### src/rtl/mem_access_ctrl_pkg.sv
// Shared types for the MAR/MDR memory access controller.
// Size encodings, FSM states and the size-to-byte-count helper.
package mem_access_ctrl_pkg;

  localparam logic [1:0] SZ_BYTE = 2'b00;
  localparam logic [1:0] SZ_HALF = 2'b01;
  localparam logic [1:0] SZ_WORD = 2'b10;

  typedef enum logic [1:0] {
    IDLE,
    XFER,
    DONE
  } state_t;

  function automatic logic [2:0] size_bytes(input logic [1:0] sz);
    case (sz)
      SZ_BYTE: return 3'd1;
      SZ_HALF: return 3'd2;
      default: return 3'd4;
    endcase
  endfunction

endpackage

### src/rtl/mem_load_extend.sv
// Sign/zero extension of an assembled load value by access size.
// Size 11 behaves as a word.
module mem_load_extend
  import mem_access_ctrl_pkg::*;
(
  input  logic [31:0] raw,
  input  logic [1:0]  size,
  input  logic        sgn,
  output logic [31:0] ext
);

  always_comb begin
    ext = raw;
    unique case (1'b1)
      (size == SZ_BYTE): ext = {{24{sgn & raw[7]}}, raw[7:0]};
      (size == SZ_HALF): ext = {{16{sgn & raw[15]}}, raw[15:0]};
      default:           ext = raw;
    endcase
  end

endmodule

### src/rtl/mem_access_ctrl.sv
// Multi-cycle byte-serial memory access controller, MOV/MOC handshake.
// Optional misalignment trap: define ALIGN_CHECK_EN to add the Err port.
module mem_access_ctrl
  import mem_access_ctrl_pkg::*;
#(
  parameter int ADDR_W      = 9,
  parameter int BYTE_CYCLES = 2
) (
  input  logic              Clk,
  input  logic              Clr,
  input  logic              MOV,
  input  logic              RW,
  input  logic [1:0]        Size,
  input  logic              Sgn,
  input  logic [31:0]       Addr,
  input  logic [31:0]       WData,
  output logic              MOC,
  output logic [31:0]       DataOut,
`ifdef ALIGN_CHECK_EN
  output logic              Err,
`endif
  output logic              mem_en,
  output logic              mem_we,
  output logic [ADDR_W-1:0] mem_addr,
  output logic [7:0]        mem_wdata,
  input  logic [7:0]        mem_rdata
);

  localparam int CW = (BYTE_CYCLES > 1) ? $clog2(BYTE_CYCLES) : 1;
  localparam logic [CW-1:0] CYC_LAST = CW'(BYTE_CYCLES - 1);

  state_t            state, state_n;
  logic [ADDR_W-1:0] base, base_n;
  logic [31:0]       wd, wd_n;
  logic [31:0]       asm_q, asm_n;
  logic              rw, rw_n;
  logic              sgn, sgn_n;
  logic [1:0]        sz, sz_n;
  logic [2:0]        nb, nb_n;
  logic [1:0]        idx, idx_n;
  logic [CW-1:0]     cyc, cyc_n;
  logic              dout_ld;
  logic              leave;
  logic [1:0]        rpos, wpos;
  logic [7:0]        wbyte;
  logic [31:0]       ext;
  logic              unused_addr;

  assign unused_addr = ^Addr[31:ADDR_W];
  assign leave = (state == DONE) && MOC && !MOV;
  assign rpos  = 2'(nb - 3'd1 - {1'b0, idx});
  assign wpos  = 2'(nb_n - 3'd1 - {1'b0, idx_n});
  assign wbyte = wd_n[{wpos, 3'b000} +: 8];

`ifdef ALIGN_CHECK_EN
  logic mis;
  logic err_set;
  assign mis = ((Size == SZ_HALF) && Addr[0]) ||
               (Size[1] && (Addr[1:0] != 2'b00));
`endif

  mem_load_extend u_ext (
    .raw  (asm_n),
    .size (sz),
    .sgn  (sgn),
    .ext  (ext)
  );

  always_comb begin
    state_n = state;
    base_n  = base;
    wd_n    = wd;
    asm_n   = asm_q;
    rw_n    = rw;
    sgn_n   = sgn;
    sz_n    = sz;
    nb_n    = nb;
    idx_n   = idx;
    cyc_n   = cyc;
    dout_ld = 1'b0;
`ifdef ALIGN_CHECK_EN
    err_set = 1'b0;
`endif
    unique case (state)
      IDLE: begin
        if (MOV) begin
          base_n = Addr[ADDR_W-1:0];
          wd_n   = WData;
          rw_n   = RW;
          sgn_n  = Sgn;
          sz_n   = Size;
          nb_n   = size_bytes(Size);
          idx_n  = 2'd0;
          cyc_n  = '0;
          asm_n  = '0;
`ifdef ALIGN_CHECK_EN
          if (mis) begin
            state_n = DONE;
            err_set = 1'b1;
          end else begin
            state_n = XFER;
          end
`else
          state_n = XFER;
`endif
        end
      end
      XFER: begin
        if (cyc == CYC_LAST) begin
          cyc_n = '0;
          if (rw) asm_n[{rpos, 3'b000} +: 8] = mem_rdata;
          if ({1'b0, idx} == nb - 3'd1) begin
            state_n = DONE;
            dout_ld = rw;
          end else begin
            idx_n = idx + 2'd1;
          end
        end else begin
          cyc_n = cyc + CW'(1);
        end
      end
      DONE: begin
        if (leave) state_n = IDLE;
      end
      default: state_n = IDLE;
    endcase
  end

  always_ff @(posedge Clk or negedge Clr) begin
    if (!Clr) begin
      state     <= IDLE;
      base      <= '0;
      wd        <= '0;
      asm_q     <= '0;
      rw        <= 1'b0;
      sgn       <= 1'b0;
      sz        <= SZ_BYTE;
      nb        <= 3'd1;
      idx       <= 2'd0;
      cyc       <= '0;
      MOC       <= 1'b0;
      DataOut   <= '0;
      mem_en    <= 1'b0;
      mem_we    <= 1'b0;
      mem_addr  <= '0;
      mem_wdata <= '0;
    end else begin
      state  <= state_n;
      base   <= base_n;
      wd     <= wd_n;
      asm_q  <= asm_n;
      rw     <= rw_n;
      sgn    <= sgn_n;
      sz     <= sz_n;
      nb     <= nb_n;
      idx    <= idx_n;
      cyc    <= cyc_n;
      // MOC lags DONE entry by a cycle so it always pulses once
      MOC    <= (state == DONE) && !leave;
      mem_en <= (state_n == XFER);
      mem_we <= (state_n == XFER) && !rw_n;
      if (state_n == XFER) begin
        mem_addr  <= base_n + ADDR_W'(idx_n);
        mem_wdata <= wbyte;
      end
      if (dout_ld) DataOut <= ext;
    end
  end

`ifdef ALIGN_CHECK_EN
  always_ff @(posedge Clk or negedge Clr) begin
    if (!Clr) begin
      Err <= 1'b0;
    end else if (err_set) begin
      Err <= 1'b1;
    end else if (leave) begin
      Err <= 1'b0;
    end
  end
`endif

endmodule

### config.mk
export PLATFORM = ihp-sg13g2
export DESIGN_NAME = mem_access_ctrl
export DESIGN_NICKNAME = d
export VERILOG_FILES = /design/src/rtl/mem_access_ctrl_pkg.sv /design/src/rtl/mem_load_extend.sv /design/src/rtl/mem_access_ctrl.sv
export SDC_FILE = /design/constraint.sdc
export NUM_CORES = 1
export LEC_CHECK = 0
export BUFFER_PORTS_ARGS = -buffer_cell sg13g2_buf_2
export CAP_MARGIN = 30
export CORE_MARGIN = 25
export CORE_UTILIZATION = 42
export DETAILED_ROUTE_END_ITERATION = 10
export PLACE_DENSITY = 0.65
export SLEW_MARGIN = 5
export SYNTH_ARGS = -nofsm -noshare
export SYNTH_HDL_FRONTEND = slang
export SYNTH_SLANG_ARGS = --single-unit
### constraint.sdc
create_clock -name Clk -period 1.9 [get_ports Clk]
set_clock_uncertainty 0.15 [all_clocks]
set_input_delay 0.475 -clock Clk [delete_from_list [all_inputs] [get_ports Clk]]
set_output_delay 0.475 -clock Clk [all_outputs]
set_load 0.1 [all_outputs]
### ihp-sg13g2_excerpts/config.mk
# Some lines of ihp-sg13g2/config.mk
# A value set with ?= is a default, which the design's own settings replace.
export DONT_USE_CELLS += \
sg13g2_lgcp_1 \
sg13g2_sighold \
sg13g2_slgcp_1 \
sg13g2_dfrbp_2
export IO_PLACER_V ?= Metal2
export IO_PLACER_H ?= Metal3
export MIN_ROUTING_LAYER    ?= Metal2
export MAX_ROUTING_LAYER    ?= Metal5
### ihp-sg13g2_excerpts/tech.lef
# Some lines of ihp-sg13g2/lef/sg13g2_tech.lef
LAYER Metal2
  TYPE ROUTING ;
  DIRECTION VERTICAL ;
  PITCH 0.48 ;
  WIDTH 0.20 ;
END Metal2
LAYER Metal3
  TYPE ROUTING ;
  DIRECTION HORIZONTAL ;
  PITCH 0.42 ;
  WIDTH 0.20 ;
END Metal3
LAYER Metal4
  TYPE ROUTING ;
  DIRECTION VERTICAL ;
  PITCH 0.48 ;
  WIDTH 0.20 ;
END Metal4
LAYER Metal5
  TYPE ROUTING ;
  DIRECTION HORIZONTAL ;
  PITCH 0.42 ;
  WIDTH 0.20 ;
END Metal5
# Some lines of ihp-sg13g2/lef/sg13g2_stdcell.lef
SITE CoreSite
  CLASS CORE ;
  SIZE 0.48 BY 3.78 ;
END CoreSite
### ihp-sg13g2_excerpts/setRC.tcl
# Some lines of ihp-sg13g2/setRC.tcl
# kohm/um and pF/um, for estimates until the routed wires are extracted.
set_layer_rc -layer Metal2 -resistance 2.53519E-03 -capacitance 1.69121E-04
set_layer_rc -layer Metal3 -resistance 1.54329E-03 -capacitance 1.82832E-04
set_layer_rc -layer Metal4 -resistance 6.31424E-04 -capacitance 1.66454E-04
set_layer_rc -layer Metal5 -resistance 6.84051E-04 -capacitance 8.57431E-05
set_wire_rc -signal -resistance 2.07259E-03 -capacitance 1.73072E-04
set_wire_rc -clock -resistance 2.48603E-03 -capacitance 1.44812E-04
### ihp-sg13g2_excerpts/cells.lib
/* Parts of the Liberty data used for synthesis and timing (excerpt, values as in the source). It
   holds, for a selection of cell families, the type with the most total area after synthesis of run
   1. It also covers part of the worst setup path after synthesis of run 1. Delay tables are given
   for some arcs of that path, cut to the rows and columns near its slews and loads. Where several
   tables fit an arc's edges, the slowest sets its delay; tables that set no delay on this path are
   left out. The other tables are samples, cut to their first index points. Everything else is left
   out. */
/* ihp-sg13g2/lib/sg13g2_stdcell_typ_1p20V_25C.lib */
library (sg13g2_stdcell_typ_1p20V_25C) {
  delay_model : table_lookup;
  capacitive_load_unit (1,pf);
  leakage_power_unit : "1pW";
  time_unit : "1ns";
  voltage_unit : "1V";
  input_threshold_pct_fall : 50;
  input_threshold_pct_rise : 50;
  nom_temperature : 25;
  nom_voltage : 1.2;
  output_threshold_pct_fall : 50;
  output_threshold_pct_rise : 50;
  slew_lower_threshold_pct_fall : 20;
  slew_lower_threshold_pct_rise : 20;
  slew_upper_threshold_pct_fall : 80;
  slew_upper_threshold_pct_rise : 80;
  operating_conditions (sg13g2_stdcell_typ_1p20V_25C) {
    process : 1;
    temperature : 25;
    voltage : 1.2;
  }
  power_lut_template (POWER_7x7ds1) {
    variable_1 : input_transition_time;
    variable_2 : total_output_net_capacitance;
  }
  lu_table_template (TIMING_DELAY_7x7ds1) {
    variable_1 : input_net_transition;
    variable_2 : total_output_net_capacitance;
  }
  power_lut_template (passive_POWER_7x1ds1) {
    variable_1 : input_transition_time;
  }
  cell (sg13g2_a221oi_1) {
    area : 14.5152;
    pin (Y) {
      direction : "output";
      function : "!((A1*A2)+(B1*B2)+C1)";
      max_capacitance : 0.3;
      timing () {
        related_pin : "B1";
        timing_sense : negative_unate;
        timing_type : combinational;
        when : "(A1 * !A2 * B2 * !C1)";
        cell_fall (TIMING_DELAY_7x7ds1) {
          index_1 ("0.0186, 0.0966");
          index_2 ("0.001, 0.0234");
          values ( \
            "0.0456987, 0.140543", \
            "0.0772352, 0.182867" \
          );
        }
      }
    }
    pin (A1) {
      direction : "input";
      capacitance : 0.00296655;
      rise_capacitance : 0.00294125;
      fall_capacitance : 0.00299185;
    }
    pin (A2) {
      direction : "input";
      capacitance : 0.00300247;
      rise_capacitance : 0.00305076;
      fall_capacitance : 0.00295419;
    }
    pin (B1) {
      direction : "input";
      capacitance : 0.00292453;
      rise_capacitance : 0.00291621;
      fall_capacitance : 0.00293285;
    }
    pin (B2) {
      direction : "input";
      capacitance : 0.00302059;
      rise_capacitance : 0.00308525;
      fall_capacitance : 0.00295594;
    }
    pin (C1) {
      direction : "input";
      capacitance : 0.0028559;
      rise_capacitance : 0.00293337;
      fall_capacitance : 0.00277843;
    }
  }
  cell (sg13g2_buf_4) {
    area : 14.5152;
    pin (X) {
      direction : "output";
      function : "A";
      max_capacitance : 1.2;
      timing () {
        related_pin : "A";
        timing_sense : positive_unate;
        timing_type : combinational;
        cell_rise (TIMING_DELAY_7x7ds1) {
          index_1 ("0.0186, 0.0966, 0.174, 0.3294, 0.6408");
          index_2 ("0.001, 0.0936");
          values ( \
            "0.0708627, 0.146472", \
            "0.112562, 0.189354", \
            "0.142069, 0.221334", \
            "0.186016, 0.270647", \
            "0.250398, 0.343617" \
          );
        }
      }
    }
    pin (A) {
      direction : "input";
      capacitance : 0.00370215;
      rise_capacitance : 0.0038592;
      fall_capacitance : 0.00354511;
    }
  }
  cell (sg13g2_dfrbpq_1) {
    area : 48.9888;
    cell_leakage_power : 510.516;
    pin (Q) {
      direction : "output";
      function : "IQ";
      max_capacitance : 0.3;
      timing () {
        related_pin : "CLK";
        timing_sense : non_unate;
        timing_type : rising_edge;
        cell_rise (TIMING_DELAY_7x7ds1) {
          index_1 ("0.0186, 0.0966");
          index_2 ("0.108, 0.18, 0.3");
          values ( \
            "0.456284, 0.655461, 0.98727", \
            "0.494267, 0.693571, 1.02603" \
          );
        }
      }
    }
    pin (CLK) {
      direction : "input";
      capacitance : 0.00276968;
      rise_capacitance : 0.00296935;
      fall_capacitance : 0.00253673;
      internal_power () {
        rise_power (passive_POWER_7x1ds1) {
          index_1 ("0.0186, 0.0966, 0.174");
          values ( \
            "0.0110468, 0.0106605, 0.0106869" \
          );
        }
      }
    }
    pin (D) {
      direction : "input";
      capacitance : 0.00141962;
      rise_capacitance : 0.00140953;
      fall_capacitance : 0.00142972;
    }
    pin (RESET_B) {
      direction : "input";
      capacitance : 0.00508666;
      rise_capacitance : 0.00509659;
      fall_capacitance : 0.00507838;
    }
    ff (IQ,IQN) {
      clear : "RESET_B'";
      clocked_on : "CLK";
      next_state : "D";
    }
  }
  cell (sg13g2_mux2_1) {
    area : 18.144;
    cell_leakage_power : 246.339;
    pin (X) {
      direction : "output";
      function : "(!S*A0)+(S*A1)";
      max_capacitance : 0.3;
      timing () {
        related_pin : "S";
        timing_sense : negative_unate;
        timing_type : combinational;
        when : "(A0 * !A1)";
        cell_fall (TIMING_DELAY_7x7ds1) {
          index_1 ("0.0186, 0.0966");
          index_2 ("0.001, 0.0234, 0.039");
          values ( \
            "0.138607, 0.204684, 0.240811", \
            "0.171992, 0.237997, 0.274246" \
          );
        }
      }
      internal_power () {
        related_pin : "S";
        rise_power (POWER_7x7ds1) {
          index_1 ("0.0186, 0.0966");
          index_2 ("0.001, 0.0234");
          values ( \
            "0.00907677, 0.00945737", \
            "0.00898543, 0.00934673" \
          );
        }
      }
    }
    pin (A0) {
      direction : "input";
      capacitance : 0.00278055;
      rise_capacitance : 0.00282301;
      fall_capacitance : 0.00273808;
    }
    pin (A1) {
      direction : "input";
      capacitance : 0.00288461;
      rise_capacitance : 0.0029269;
      fall_capacitance : 0.00284232;
    }
    pin (S) {
      direction : "input";
      capacitance : 0.00505031;
      rise_capacitance : 0.00509659;
      fall_capacitance : 0.00500403;
    }
  }
  cell (sg13g2_nand2_1) {
    area : 7.2576;
    cell_leakage_power : 81.2456;
    pin (Y) {
      direction : "output";
      function : "!(A*B)";
      max_capacitance : 0.3;
    }
    pin (A) {
      direction : "input";
      capacitance : 0.00288593;
      rise_capacitance : 0.00292764;
      fall_capacitance : 0.00284422;
    }
    pin (B) {
      direction : "input";
      capacitance : 0.00297812;
      rise_capacitance : 0.00309603;
      fall_capacitance : 0.0028602;
    }
  }
  cell (sg13g2_nand2b_1) {
    area : 9.072;
    pin (Y) {
      direction : "output";
      function : "!(!A_N*B)";
      max_capacitance : 0.3;
      timing () {
        related_pin : "B";
        timing_sense : negative_unate;
        timing_type : combinational;
        cell_fall (TIMING_DELAY_7x7ds1) {
          index_1 ("0.0186, 0.0966");
          index_2 ("0.001, 0.0234");
          values ( \
            "0.0378554, 0.132506", \
            "0.0611691, 0.167966" \
          );
        }
      }
    }
    pin (A_N) {
      direction : "input";
      capacitance : 0.00224218;
      rise_capacitance : 0.0022721;
      fall_capacitance : 0.00221226;
    }
    pin (B) {
      direction : "input";
      capacitance : 0.00302537;
      rise_capacitance : 0.00314371;
      fall_capacitance : 0.00290704;
    }
  }
  cell (sg13g2_nor2_1) {
    area : 7.2576;
    pin (Y) {
      direction : "output";
      function : "!(A+B)";
      max_capacitance : 0.3;
      timing () {
        related_pin : "A";
        timing_sense : negative_unate;
        timing_type : combinational;
        cell_rise (TIMING_DELAY_7x7ds1) {
          index_1 ("0.0186, 0.0966");
          index_2 ("0.001, 0.0234, 0.039");
          values ( \
            "0.0419479, 0.172917, 0.262696", \
            "0.0656106, 0.20404, 0.294121" \
          );
        }
      }
    }
    pin (A) {
      direction : "input";
      capacitance : 0.00304068;
      rise_capacitance : 0.00301218;
      fall_capacitance : 0.00306918;
    }
    pin (B) {
      direction : "input";
      capacitance : 0.00291906;
      rise_capacitance : 0.00299277;
      fall_capacitance : 0.00284534;
    }
  }
  cell (sg13g2_o21ai_1) {
    area : 9.072;
    cell_leakage_power : 126.64;
    pin (Y) {
      direction : "output";
      function : "!((A1+A2)*B1)";
      max_capacitance : 0.3;
      timing () {
        related_pin : "A1";
        timing_sense : negative_unate;
        timing_type : combinational;
        cell_rise (TIMING_DELAY_7x7ds1) {
          index_1 ("0.0186, 0.0966");
          index_2 ("0.001, 0.0234, 0.039");
          values ( \
            "0.0668415, 0.223627, 0.330984", \
            "0.0953483, 0.256032, 0.363672" \
          );
        }
      }
    }
    pin (A1) {
      direction : "input";
      capacitance : 0.00337155;
      rise_capacitance : 0.00346418;
      fall_capacitance : 0.00327892;
    }
    pin (A2) {
      direction : "input";
      capacitance : 0.0033406;
      rise_capacitance : 0.00352754;
      fall_capacitance : 0.00315366;
    }
    pin (B1) {
      direction : "input";
      capacitance : 0.00320963;
      rise_capacitance : 0.00329962;
      fall_capacitance : 0.00311964;
    }
  }
}
* Yosys cells after proc, flatten, opt, wreduce, memory -nomap -nowiden
Index checks and enable logic that the tools add are counted.
Storage, ports and cells: bits in registers 137, input port bits 79, output and inout bits 52, word-level logic and storage cells 79
Cells by class: $add $sub $neg 8, eq/ne operators 7, shift-type cells 3, mux-type cells 30, bitwise operators 2, reduce and logical (&&, ||, !) cells 13
Operators by type and width (number):
- $mux W32 | 5
- $pmux W32 S2 | 2
- $bwmux W32 | 1
- $shift A8 B7 Y32 const A | 1
- $shiftx A32 B6 Y8 | 1
- $shiftx A8 B7 Y32 | 1
- $mux W9 | 2
- $mux W2 | 7
- $add A9 B2 Y9 | 1
- $eq A2 B1 Y1 const B | 4
- $mux W1 | 7
- $neg A5 Y7 | 1
- $logic_not A2 Y1 | 3
- $mux W3 | 2
- $pmux W2 S3 | 1
- $pmux W3 S2 | 1
- $logic_and A1 B1 Y1 | 4
- $pmux W2 S2 | 1
- $reduce_and A2 Y1 | 2
- $sub A2 B2 Y2 | 2
- $eq A2 B3 Y1 | 1
- $logic_not A1 Y1 | 3
- $sub A3 B1 Y3 const B | 1
- $add A2 B1 Y2 const B | 1
- 7 further kinds | 8

* Depth between registers and ports, before layout
Gate-level depths: netlist of run 1.
word-level depth 10, mapped depth 11, depth with buffers taken out 7

* Hierarchy
Synthesis of run 1 repeated with hierarchy kept, for this count alone.
Unflattened totals: cell total of the unflattened synthesis 796, area total of the unflattened synthesis 13461.8 um2
Modules (own cells, without submodules):
- mem_access_ctrl | instances 1, cells an instance 739, area each 12779.6 um2, seq. area each 6613.5 um2
- mem_load_extend | instances 1, cells an instance 57, area each 682.2 um2, seq. area each 0.0 um2

* Least setup slack after synthesis of run 1
Ideal clock, no wire load.
kind register -> register, start point register state[0], end point register mem_wdata[6], setup time 128 ps, arrival 1721 ps, data required time 1622 ps, path slack -99 ps, cell stages (with the launch flop) 12, path buffers 4, clock period less this slack 1999 ps, cells stage by stage dfrbpq_1 > buf_4 > nand2b_1 > o21ai_1 > a221oi_1 > buf_2 > nor2_1 > buf_4 > buf_4 > mux2_1 > a22oi_1 > a22oi_1
On the way: word-level cells in the longest chain between the ends 6, elaborated cells between the ends (all ways) 17, classes of those cells add/sub: 2; eq/ne: 3; shift: 1; mux: 8; reduce/logical: 3
Ends and longest elaborated chain:
- start, declared | line mem_access_ctrl.sv:32 | state_t state, state_n;
- start signal, assigned | line mem_access_ctrl.sv:148 | state <= state_n;
- parallel branches: the longest is 6 deep, another holds $sub A2 B1 Y2
- end signal, assigned | line mem_access_ctrl.sv:164 | mem_wdata <= wbyte;
- end, declared | line mem_access_ctrl.sv:25 | output logic [7:0] mem_wdata,
Parallel ways; which one is timed is not known. A chain may end at the register's enable or synchronous reset.

* Worst setup path in the final report of run 1
start point register state[1], end point register mem_addr[8]
On the way: word-level cells in the longest chain between the ends 6, elaborated cells between the ends (all ways) 14, classes of those cells add/sub: 1; eq/ne: 3; mux: 7; reduce/logical: 3
Ends and longest elaborated chain:
- parallel branches: the longest is 6 deep, another holds $add A9 B2 Y9
- end signal, assigned | line mem_access_ctrl.sv:163 | mem_addr <= base_n + ADDR_W'(idx_n);
- end, declared | line mem_access_ctrl.sv:24 | output logic [ADDR_W-1:0] mem_addr,
Parallel ways; which one is timed is not known.

* The excerpt's cells in the synthesized netlist of run 1
Instances and area:
- dfrbpq_1 | number 135, total area 6613.5 um2
- mux2_1 | number 54, total area 979.8 um2
- o21ai_1 | number 74, total area 671.3 um2
- nand2_1 | number 87, total area 631.4 um2
- a221oi_1 | number 14, total area 203.2 um2
- nor2_1 | number 16, total area 116.1 um2
- buf_4 | number 5, total area 72.6 um2
- nand2b_1 | number 5, total area 45.4 um2
- types not in the excerpt (25) | number 279, total area 2476.5 um2
- total | number 669, total area 11809.8 um2

* Slew, load and delay along the worst setup path after synthesis of run 1
Ideal clock, no wire load.
Start of the path: kind register -> register, launch clock arrival 0.0000 ns
Arc by arc:
- dfrbpq_1 | arc CLK -> Q, edges rise -> rise, input slew 0.0000 ns, fanout 4, load capacitance 0.1092 pF, cell delay 0.4506 ns, output arrival 0.4506 ns
- buf_4 | arc A -> X, edges rise -> rise, input slew 0.4471 ns, fanout 10, load capacitance 0.0304 pF, cell delay 0.2383 ns, output arrival 0.6889 ns
- nand2b_1 | arc B -> Y, edges rise -> fall, input slew 0.0641 ns, fanout 4, load capacitance 0.0125 pF, cell delay 0.1036 ns, output arrival 0.7925 ns
- o21ai_1 | arc A1 -> Y, edges fall -> rise, input slew 0.0876 ns, fanout 1, load capacitance 0.0029 pF, cell delay 0.1058 ns, output arrival 0.8982 ns
- a221oi_1 | arc B1 -> Y, edges rise -> fall, input slew 0.0724 ns, fanout 1, load capacitance 0.0026 pF, cell delay 0.0746 ns, output arrival 0.9729 ns
- buf_2 | arc A -> X, edges fall -> fall, input slew 0.0815 ns, fanout 8, load capacitance 0.0235 pF, cell delay 0.1210 ns, output arrival 1.0939 ns
- nor2_1 | arc A -> Y, edges fall -> rise, input slew 0.0497 ns, fanout 1, load capacitance 0.0039 pF, cell delay 0.0685 ns, output arrival 1.1624 ns
- buf_4 | arc A -> X, edges rise -> rise, input slew 0.0640 ns, fanout 7, load capacitance 0.0344 pF, cell delay 0.1227 ns, output arrival 1.2851 ns
- buf_4 | arc A -> X, edges rise -> rise, input slew 0.0523 ns, fanout 10, load capacitance 0.0510 pF, cell delay 0.1299 ns, output arrival 1.4150 ns
- mux2_1 | arc S -> X, edges rise -> fall, input slew 0.0674 ns, fanout 1, load capacitance 0.0030 pF, cell delay 0.1655 ns, output arrival 1.5805 ns
- a22oi_1 | arc A2 -> Y, edges fall -> rise, input slew 0.0359 ns, fanout 1, load capacitance 0.0032 pF, cell delay 0.0808 ns, output arrival 1.6614 ns
- a22oi_1 | arc B1 -> Y, edges rise -> fall, input slew 0.0735 ns, fanout 1, load capacitance 0.0014 pF, cell delay 0.0594 ns, output arrival 1.7208 ns
End of the path: arrival 1.7208 ns, data required time 1.6217 ns, path slack -0.0990 ns

==> metrics.txt, run 1 <==
max-fanout violation count=1; CP endpoint kind=flop; WL final=24780 µm; area grow syn2layout=26.33%; Final Hold Vio Count=0; # H-tree levels=5; Seq/Total Area, Yosys=56.00%; main combinational cell family by area after synthesis=compound AO/OA/AOI/OAI gates; post-synthesis area per instance=17.66 µm²; Num Clock Sinks=135; worst skew pair latency=0.37 ns; fmax=564.3 MHz; synth top area cells=dfrbpq_1, mux2_1, o21ai_1, nand2_1, a22oi_1; DIE AREA=47390 µm²; final net count=975; Hold WS=0.1338 ns; largest net degree at the start of global routing=17; Initial DRC Count=231; post-synth net total=748; Setup Crit Path Kind=flop to flop; hold path cells=3; max-capacitance violation count=0; Finished Layout Cells=902; Synth top cells by count=dfrbpq_1, inv_1, nand2_1, o21ai_1, mux2_1; register bit total from synthesis=135; number of port buffers=107; top-count cell post-synth=dfrbpq_1; FF-to-FF Start=state[1]$_DFF_PN0_; P_leak=876.2 nW; setup violators final=0; die height=217.7 µm; Primary FF master, synth=dfrbpq_1; synthesized area=11810 µm²; io pins=131; post-route ant nets=0; CTS clk-pin slew, worst paths=0.03 ns; hold path start=WData[29]; Die W=217.7 µm; core area=27150 µm²; first-pass GRT wire length=38690 µm; Critical Path RT=1.99 ns; worst hold path class=primary input to flop; number of global-route vias before repair=5820; Slew @ Worst Pin=0.3922 ns; Max-slew headroom=84.36%; Starting Density=43.50%; total global routing overflow=0; top cell type's share of synthesized area=56.00%; Tapcell Cnt=0; DRC violations left=0; RSZ-0062 raised after global routing=false; WHS Endpoint=wd[29]$_DFF_PN0_; failing checks=max-fanout violations; Clock Tree Buf Depth=3; via count=5459; Critical Path Source Type=flop; Final Max Tran Viols=0; reg-to-reg endpoint=mem_addr[8]$_DFFE_PN0P_; status=complete, but fails checks; GP Congestion=0.5446; Synth cell types=33; synth warn=1; WL per Instance=27.47 µm; crit share post-route=93.27%; Compound-Gate Fraction of Synth Area=14.41%; Power Density=1054 nW/µm²; antenna violations before repair=0; register-to-register setup slack=0.13 ns; TritonCTS Buffers=49; multiplexer share of the synthesized area=8.296%; DRT Pass-1 Iters=4; Post-Place Cells=840; worst-path maximum fanout=8; simple-gate share of the synthesized area=12.28%; layout cell share with drive strength beyond 1=21.62%; CTS tree=done; Via-to-Cell Ratio=6.052; Fillers=1454; CP Data Arrival Time=1.86 ns; R2R cell count=9; num rows=43; Clock Tree Root=buf_8; Final Critical Period=1.772 ns; XOR/XNOR Fraction of Synth Area=1.352%; post-DP HPWL=19080 µm; ANT cells=0; Synth area leader=dfrbpq_1; # hold bufs at CTS=0; Overall Global Routing Usage=7.015%; Synth Instances=669; Max VDD drop=16.30 mV
-- how the worst max path moves through the flow --
| stage | start | to | slack (ns) | cells after the start |
|---|---|---|---|---|
| final | state[1]$_DFF_PN0_ | mem_addr[8]$_DFFE_PN0P_ | 0.13 | 9 |
| after global routing | idx[1]$_DFF_PN0_ | mem_wdata[3]$_DFFE_PN0P_ | 0.007 | 9 |
| after CTS | state[1]$_DFF_PN0_ | DataOut[29]$_DFFE_PN0P_ | 0.06 | 8 |
| after detailed placement | MOV | mem_wdata[4]$_DFFE_PN0P_ | -0.09 | 10 |
| after global placement | MOV | mem_wdata[0]$_DFFE_PN0P_ | -0.04 | 10 |
| after floorplan | state[0]$_DFF_PN0_ | mem_wdata[6]$_DFFE_PN0P_ | 0.09 | 11 |
-- sequential cells by signal, summed over array words and instances (netlist names), 8 cells and up --
signal / cells
base: 9
mem_wdata: 8
DataOut: 32
wd: 32
asm_q: 32
mem_addr: 9
-- per-layer routing --
layer | vias to the layer above | GRT usage [%] | routed length [µm]
Metal1 | 2854 | - | -
Metal2 | 2504 | 16.80 | 12850
Metal3 | 101 | 11.61 | 11410
Metal4 | 0 | 0.2022 | 520
Metal5 | - | 0 | 0
-- critical path: stages (launching register included) --
cell and delay (ns):
dfrbpq_1 0.26, nand3b_1 0.12, buf_4 0.11, buf_1 0.09, nor3_1 0.06, nor4_1 0.31, a22oi_1 0.15, a21oi_1 0.17
xor2_1 0.15, o21ai_1 0.07
-- cells in the final DEF (no fill, tap or decap), types with 2 or more instances in the layout --
| cell | Yosys | routed |
|---|---|---|
| xnor2_1 | 8 | 8 |
| buf_4 | 5 | 6 |
| nand2_1 | 87 | 87 |
| a22oi_1 | 52 | 52 |
| buf_2 | 11 | 124 |
| buf_16 | 0 | 16 |
| nor2_1 | 16 | 15 |
| dfrbpq_1 | 135 | 134 |
| nand3b_1 | 7 | 7 |
| and3_1 | 2 | 2 |
| nand3_1 | 8 | 8 |
| xor2_1 | 3 | 3 |
| a21oi_1 | 20 | 20 |
| o21ai_1 | 74 | 74 |
| nor4_1 | 4 | 4 |
| nor3_1 | 15 | 15 |
| or2_1 | 4 | 4 |
| or4_1 | 3 | 3 |
| nor2b_1 | 7 | 7 |
| nand2b_1 | 5 | 5 |
| a221oi_1 | 14 | 14 |
| inv_1 | 87 | 94 |
| buf_1 | 26 | 85 |
| nand4_1 | 2 | 2 |
| mux2_1 | 54 | 54 |
| buf_8 | 3 | 40 |
| a21o_1 | 3 | 3 |
| and2_1 | 6 | 6 |
| nor2_2 | 1 | 2 |
| a21oi_2 | 3 | 3 |
-- area by class of cell --
class	count	area (µm²)	share of cell area [%]
sequential	135	6615	44.33
multi-input combinational	402	4297	28.79
timing repair buffer	221	1987	13.31
clock buffer	50	1511	10.13
inverter	87	473.6	3.174
clock inverter	7	38.10	0.2554
-- repair_timing --
item                       4_1_cts  5_1_grt
setup endpoints to repair        0       32
gates resized for setup          0        3
setup buffers                    0        5
-- stage by stage --
stage	instance area [µm²]	util, %	total power, mW	setup slack [ns]	setup TNS, ns
final	14920	54.96	15.73	0.1279	0
after global routing	14920	54.96	16.53	0.007040	0
after CTS	14870	54.77	15.76	0.05685	0
after detailed placement	13320	49.06	12.16	-0.08911	-0.7558
after global placement	13320	49.06	12.02	-0.04495	-0.4306
after floorplan	11810	-	10.62	0.09271	0
-- kinds of logic (layout without fill, tap and decap cells) --
family | Yosys count | count (layout)
simple gates | 171 | 171
compound gates | 166 | 166
flops | 135 | 135
buf+inv | 132 | 365
mux | 54 | 54
xor+xnor | 11 | 11
-- power by group --
part | internal, mW | switching [mW]
clock | 2.51 | 1.04
sequential | 5.65 | 0.372
combinational | 2.18 | 3.99
Note: power is estimated with default switching activity, not from simulation.
==> run 2: changes to the inputs <==
ABC_AREA = 1   (was unset)
PLACE_DENSITY = 0.66   (was 0.65)
==> metrics.txt, run 2 <==
io pins=131; most frequent cells in the layout=dfrbpq_1, buf_2, inv_1; TritonCTS Buffers=49; Slew @ Worst Pin=0.2378 ns; Setup Crit Path Kind=flop to flop; synth top area cells=dfrbpq_1, o21ai_1, inv_1, nand2_1, a21oi_1; Clk pwr share=21.2%; ANT cells=0; pre-CTS WS=-0.1797 ns; Initial DRC Count=208; Synth top cells by count=dfrbpq_1, inv_1, o21ai_1, nand2_1, a21oi_1; failing checks=max-fanout violations; Synth cell types=29; via count=5261; setup violators final=0; final instance area=14580 µm²; GP Congestion=0.5356; DRT Pass-1 Iters=4; Seq/Total Area, Yosys=59.90%; DRC violations left=0; fin util=56.95%; die height=212.1 µm; num rows=42; DIE AREA=45010 µm²; Worst Setup Slack, final=0.03029 ns; CTS tree=done; Top Registers=DataOut (32), asm_q (32), wd (32); crit share post-route=98.41%; Via-to-Cell Ratio=5.700; post-route ant nets=0; worst hold path class=flop to flop; max-fanout violation count=1; Synth Instances=652; fmax=534.8 MHz; Logic pwr share=42.2%; RSZ-0062 raised after global routing=true; final net count=997; Critical Path RT=2.00 ns; Starting Density=43.13%; post-synthesis area per instance=16.94 µm²; largest net degree at the start of global routing=17; worst-path maximum fanout=4; max-capacitance violation count=0; CP endpoint kind=flop; Final Max Tran Viols=0; synth warn=1; Num Clock Sinks=135; total global routing overflow=0; CTS clk-pin slew, worst paths=0.03 ns; worst skew pair latency=0.36 ns; layout cell share with drive strength beyond 1=24.92%; area grow syn2layout=32.06%; WL final=23730 µm; post-synth net total=731; WL per Instance=25.71 µm; Synth area leader=dfrbpq_1; first-pass GRT wire length=36730 µm; Final Hold Vio Count=0; number of global-route vias before repair=5568; # hold bufs at CTS=0; commonest non-fill, non-tap cell in the layout=dfrbpq_1; Die W=212.1 µm; Max VDD drop=25.82 mV; Internal Power=10.65 mW; Critical Path Source Type=flop; Sw Pwr=6.048 mW; Final Critical Period=1.870 ns; register bit total from synthesis=135; Max-slew headroom=90.52%; antenna violations before repair=0; number of port buffers=107; core area=25600 µm²; Primary FF master, synth=dfrbpq_1; status=complete, but fails checks; Area after DPL=12780 µm²; CP Data Arrival Time=1.97 ns; sequential power share=36.5%; Sw Ratio=36.23%; post-DP HPWL=18500 µm; Overall Global Routing Usage=7.063%; # H-tree levels=5; top-count cell post-synth=dfrbpq_1; P_leak=795.1 nW; Clock Tree Buf Depth=3; Clock Tree Root=buf_8; top cell type's share of synthesized area=59.90%; Power Density=1145 nW/µm²; Tapcell Cnt=0; synthesized area=11040 µm²
## run 2: cell count changes in the layout (fill, tap and decap cells not counted), moves of 8 or more
cell	previous run	this run
nand2b_1	5	43
o21ai_1	74	82
inv_1	94	117
nand2_1	87	59
a21o_1	3	12
a22oi_1	52	32
a221oi_1	14	0
buf_1	85	112
mux2_1	54	7
a21oi_1	20	39
nand2_2	1	17
## run 2: path summary, 6_finish.rpt
| path | startpoint | to | slack (ns) | cells after the start |
|---|---|---|---|---|
| setup / recovery | nb[1]$_DFF_PN0_ | mem_addr[8]$_DFFE_PN0P_ | 0.03 | 17 |
| hold / removal | mem_wdata[1]$_DFFE_PN0P_ | mem_wdata[1]$_DFFE_PN0P_ | 0.14 | 2 |
| setup reg to reg | nb[1]$_DFF_PN0_ | mem_addr[8]$_DFFE_PN0P_ | 0.03 | 17 |
| hold reg to reg | mem_wdata[1]$_DFFE_PN0P_ | mem_wdata[1]$_DFFE_PN0P_ | 0.14 | 2 |
| max in group asynchronous | Clr | wd[15]$_DFF_PN0_ | 0.83 | 3 |
| min in group asynchronous | Clr | mem_addr[0]$_DFFE_PN0P_ | 0.23 | 1 |
## run 2: cell families after synthesis
family,share of synthesized area (%)
xor gates and xnor gates,1.183
muxes,1.150
AOI/OAI and AO/OA,15.30
DFF,59.90
buffers and inverters,8.709
and+or+nand+nor,13.75
## run 2: worst max-delay path, cell delays in order (launching register included)
cell	delay, ns
dfrbpq_2	0.21
inv_2	0.04
nand2_2	0.04
nand3_1	0.09
nand2_2	0.05
nand3_1	0.10
nand3_1	0.09
nand3_1	0.13
buf_2	0.12
nand3_1	0.06
a21oi_2	0.08
nor3_2	0.12
nand3_1	0.14
nor2b_2	0.10
nand2_2	0.08
nand2_2	0.04
nand3_1	0.08
nand2_1	0.05
## run 2: per-layer routing
| layer | up-vias | global-route usage, % | routed length (µm) |
|---|---|---|---|
| Metal1 | 2757 | - | - |
| Metal2 | 2420 | 17.41 | 12710 |
| Metal3 | 84 | 11.36 | 10500 |
| Metal4 | 0 | 0.1267 | 525 |
| Metal5 | - | 0 | 0 |
## run 2: repair_timing
| item | CTS | global route |
|---|---|---|
| setup buffers | 1 | 8 |
| pin swaps | 0 | 20 |
| resized for setup | 1 | 40 |
| cloned | 0 | 0 |
| setup endpoints to repair | 9 | 44 |
## run 2: cell type report
type                       instances  area [µm²]
fill                            1394       11020
sequential                       135        6619
multi-input combinational        371        3569
timing repair buffer             244        2181
clock buffer                      49        1504
inverter                         117       671.3
clock inverter                     7       38.10
## run 2: power groups by stage
| stage | sequential, mW | combinational, mW | clock [mW] |
|---|---|---|---|
| 2_1_floorplan | 7.83 | 3.13 | 0 |
| 3_3_place_gp | 6.08 | 6.46 | 0 |
| 3_5_place_dp | 6.13 | 6.60 | 0 |
| 4_1_cts | 6.11 | 6.67 | 3.57 |
| 5_1_grt | 6.19 | 7.67 | 3.71 |
| 6_report | 6.10 | 7.05 | 3.54 |
## run 2: metrics by stage
stage,cells,power (mW),hold slack (ns),TNS (ns)
2_1_floorplan,652,10.96,0.1248,-0.2401
3_3_place_gp,858,12.54,0.1287,-0.9803
3_5_place_dp,858,12.73,0.1371,-1.815
4_1_cts,915,16.34,0.1441,0
5_1_grt,923,17.57,0.1520,-1.485
6_report,923,16.69,0.1406,0
==> run 3: changes to the inputs <==
CORE_MARGIN = unset   (was 25)
SETUP_SLACK_MARGIN = 0.1   (was unset)
==> metrics.txt, run 3 (synthesized netlist as in run 2, its figures left out) <==
status=complete, but fails checks; failing checks=max-fanout violations; ANT cells=0; Initial DRC Count=250; Max-slew headroom=90.71%; area grow syn2layout=33.21%; WL per Instance=25.06 µm; DRC violations left=0; Slew @ Worst Pin=0.2330 ns; CP max-delay cell=dfrbpq_2; Final Critical Period=1.850 ns; CP endpoint kind=flop; Num Clock Sinks=135; layout cell share with drive strength beyond 1=26.32%; total global routing overflow=0; Via-to-Cell Ratio=5.682; worst-path maximum fanout=4; largest stage delay on the critical path=0.21 ns; CTS tree=done; worst skew pair latency=0.37 ns; DIE AREA=38870 µm²; most frequent cells in the layout=dfrbpq_1, buf_2, inv_1; final instance area=14710 µm²; Overall Global Routing Usage=8.061%; highest metal used=Metal4; TritonCTS Buffers=49; fmax=540.7 MHz; Die W=197.1 µm; post-route ant nets=0; WL Metal2=12480 µm; RSZ-0062 raised after global routing=true; CP Cell Sequence=inv_4, nand2_2, nand3_1, nand2_2, nand3_1, nand3_1, nand2_1, nor3_1, a21oi_2, nor3_2, nand3_1, buf_1, xor2_1, a21oi_1; Final Max Tran Viols=0; Metal4 Routed Length=794 µm; max-fanout violation count=1; Final Hold Vio Count=0; post-DP HPWL=17800 µm; largest net degree at the start of global routing=17; die height=197.1 µm; first-pass GRT wire length=36280 µm; worst hold path class=flop to flop; # H-tree levels=5; DRT Pass-1 Iters=4; number of port buffers=107; Critical Path Source Type=flop; num rows=42; max-capacitance violation count=0; Clock Tree Root=buf_8; number of global-route vias before repair=5585; setup violators final=0; Metal3 wire len=9952 µm; antenna violations before repair=0; most used cell, CP=nand3_1; Critical Path RT=1.99 ns; Setup Crit Path Kind=flop to flop; final net count=1001; io pins=131; crit share post-route=97.34%; Area after DPL=12800 µm²; core area=25680 µm²; Top Registers=DataOut (32), asm_q (32), wd (32); WL final=23230 µm; Tapcell Cnt=0; Clock Tree Buf Depth=3; CP Data Arrival Time=1.93 ns; Starting Density=43.00%; CTS clk-pin slew, worst paths=0.03 ns; commonest non-fill, non-tap cell in the layout=dfrbpq_1; GP Congestion=0.5472; via count=5267
==> run 3: changes by cell type in the layout (fill, tap and decap cells not counted), sizes merged <==
cell  before  now
buf      293  297
==> run 3: path summary, 6_finish.rpt <==
path                                                end               startpoint  cells past startpoint  slack (ns)
worst max-delay path            mem_addr[6]$_DFFE_PN0P_          nb[0]$_DFF_PN1_                     14        0.05
worst min-delay path            mem_addr[8]$_DFFE_PN0P_  mem_addr[8]$_DFFE_PN0P_                      2        0.15
worst max register to register  mem_addr[6]$_DFFE_PN0P_          nb[0]$_DFF_PN1_                     14        0.05
worst min register to register  mem_addr[8]$_DFFE_PN0P_  mem_addr[8]$_DFFE_PN0P_                      2        0.15
max in group asynchronous              wd[14]$_DFF_PN0_                      Clr                      3        0.81
min in group asynchronous       mem_addr[4]$_DFFE_PN0P_                      Clr                      1        0.23
==> run 3: critical path, delay by kind of cell (launching register included) <==
family	cells	cell delay [ns]
flops	1	0.21
buf+inv	2	0.16
compound gates	2	0.21
simple gates	9	0.89
xor+xnor	1	0.10
==> run 3: per-layer routing <==
layer   vias up  GRT usage (%)
Metal5        -              0
Metal1     2773              -
Metal4        0         0.1254
Metal3      115          12.82
Metal2     2379          20.08
==> run 3: timing repair <==
item | CTS | global route
endpoints found under the setup margin | 26 | 42
setup buffers | 5 | 10
gates resized for setup | 14 | 38
hold buffers | 0 | 0
pin swaps | 8 | 16
==> run 3: final cells by class <==
| type | instances | area [µm²] |
|---|---|---|
| clock buffer | 49 | 1504 |
| clock inverter | 7 | 38.10 |
| fill | 1384 | 10970 |
| inverter | 117 | 671.3 |
| multi-input combinational | 371 | 3580 |
| sequential | 135 | 6619 |
| timing repair buffer | 248 | 2297 |
==> run 3: per-stage QoR <==
step | setup slack [ns] | instances | hold slack, ns | utilization (%) | TNS (ns)
4_1_cts | 0.06898 | 917 | 0.1354 | 56.37 | 0
5_1_grt | -0.1030 | 927 | 0.1342 | 57.28 | -2.062
3_3_place_gp | -0.1152 | 856 | 0.1377 | 49.85 | -0.8786
3_5_place_dp | -0.1651 | 856 | 0.1399 | 49.85 | -1.608
2_1_floorplan | -0.03043 | 652 | 0.1248 | - | -0.2334
6_report | 0.05046 | 927 | 0.1456 | 57.28 | 0
Power of run 3 is left out: the tool's default activity adds up to more than one toggle a clock period on the data nets, which glitch-free logic cannot reach.
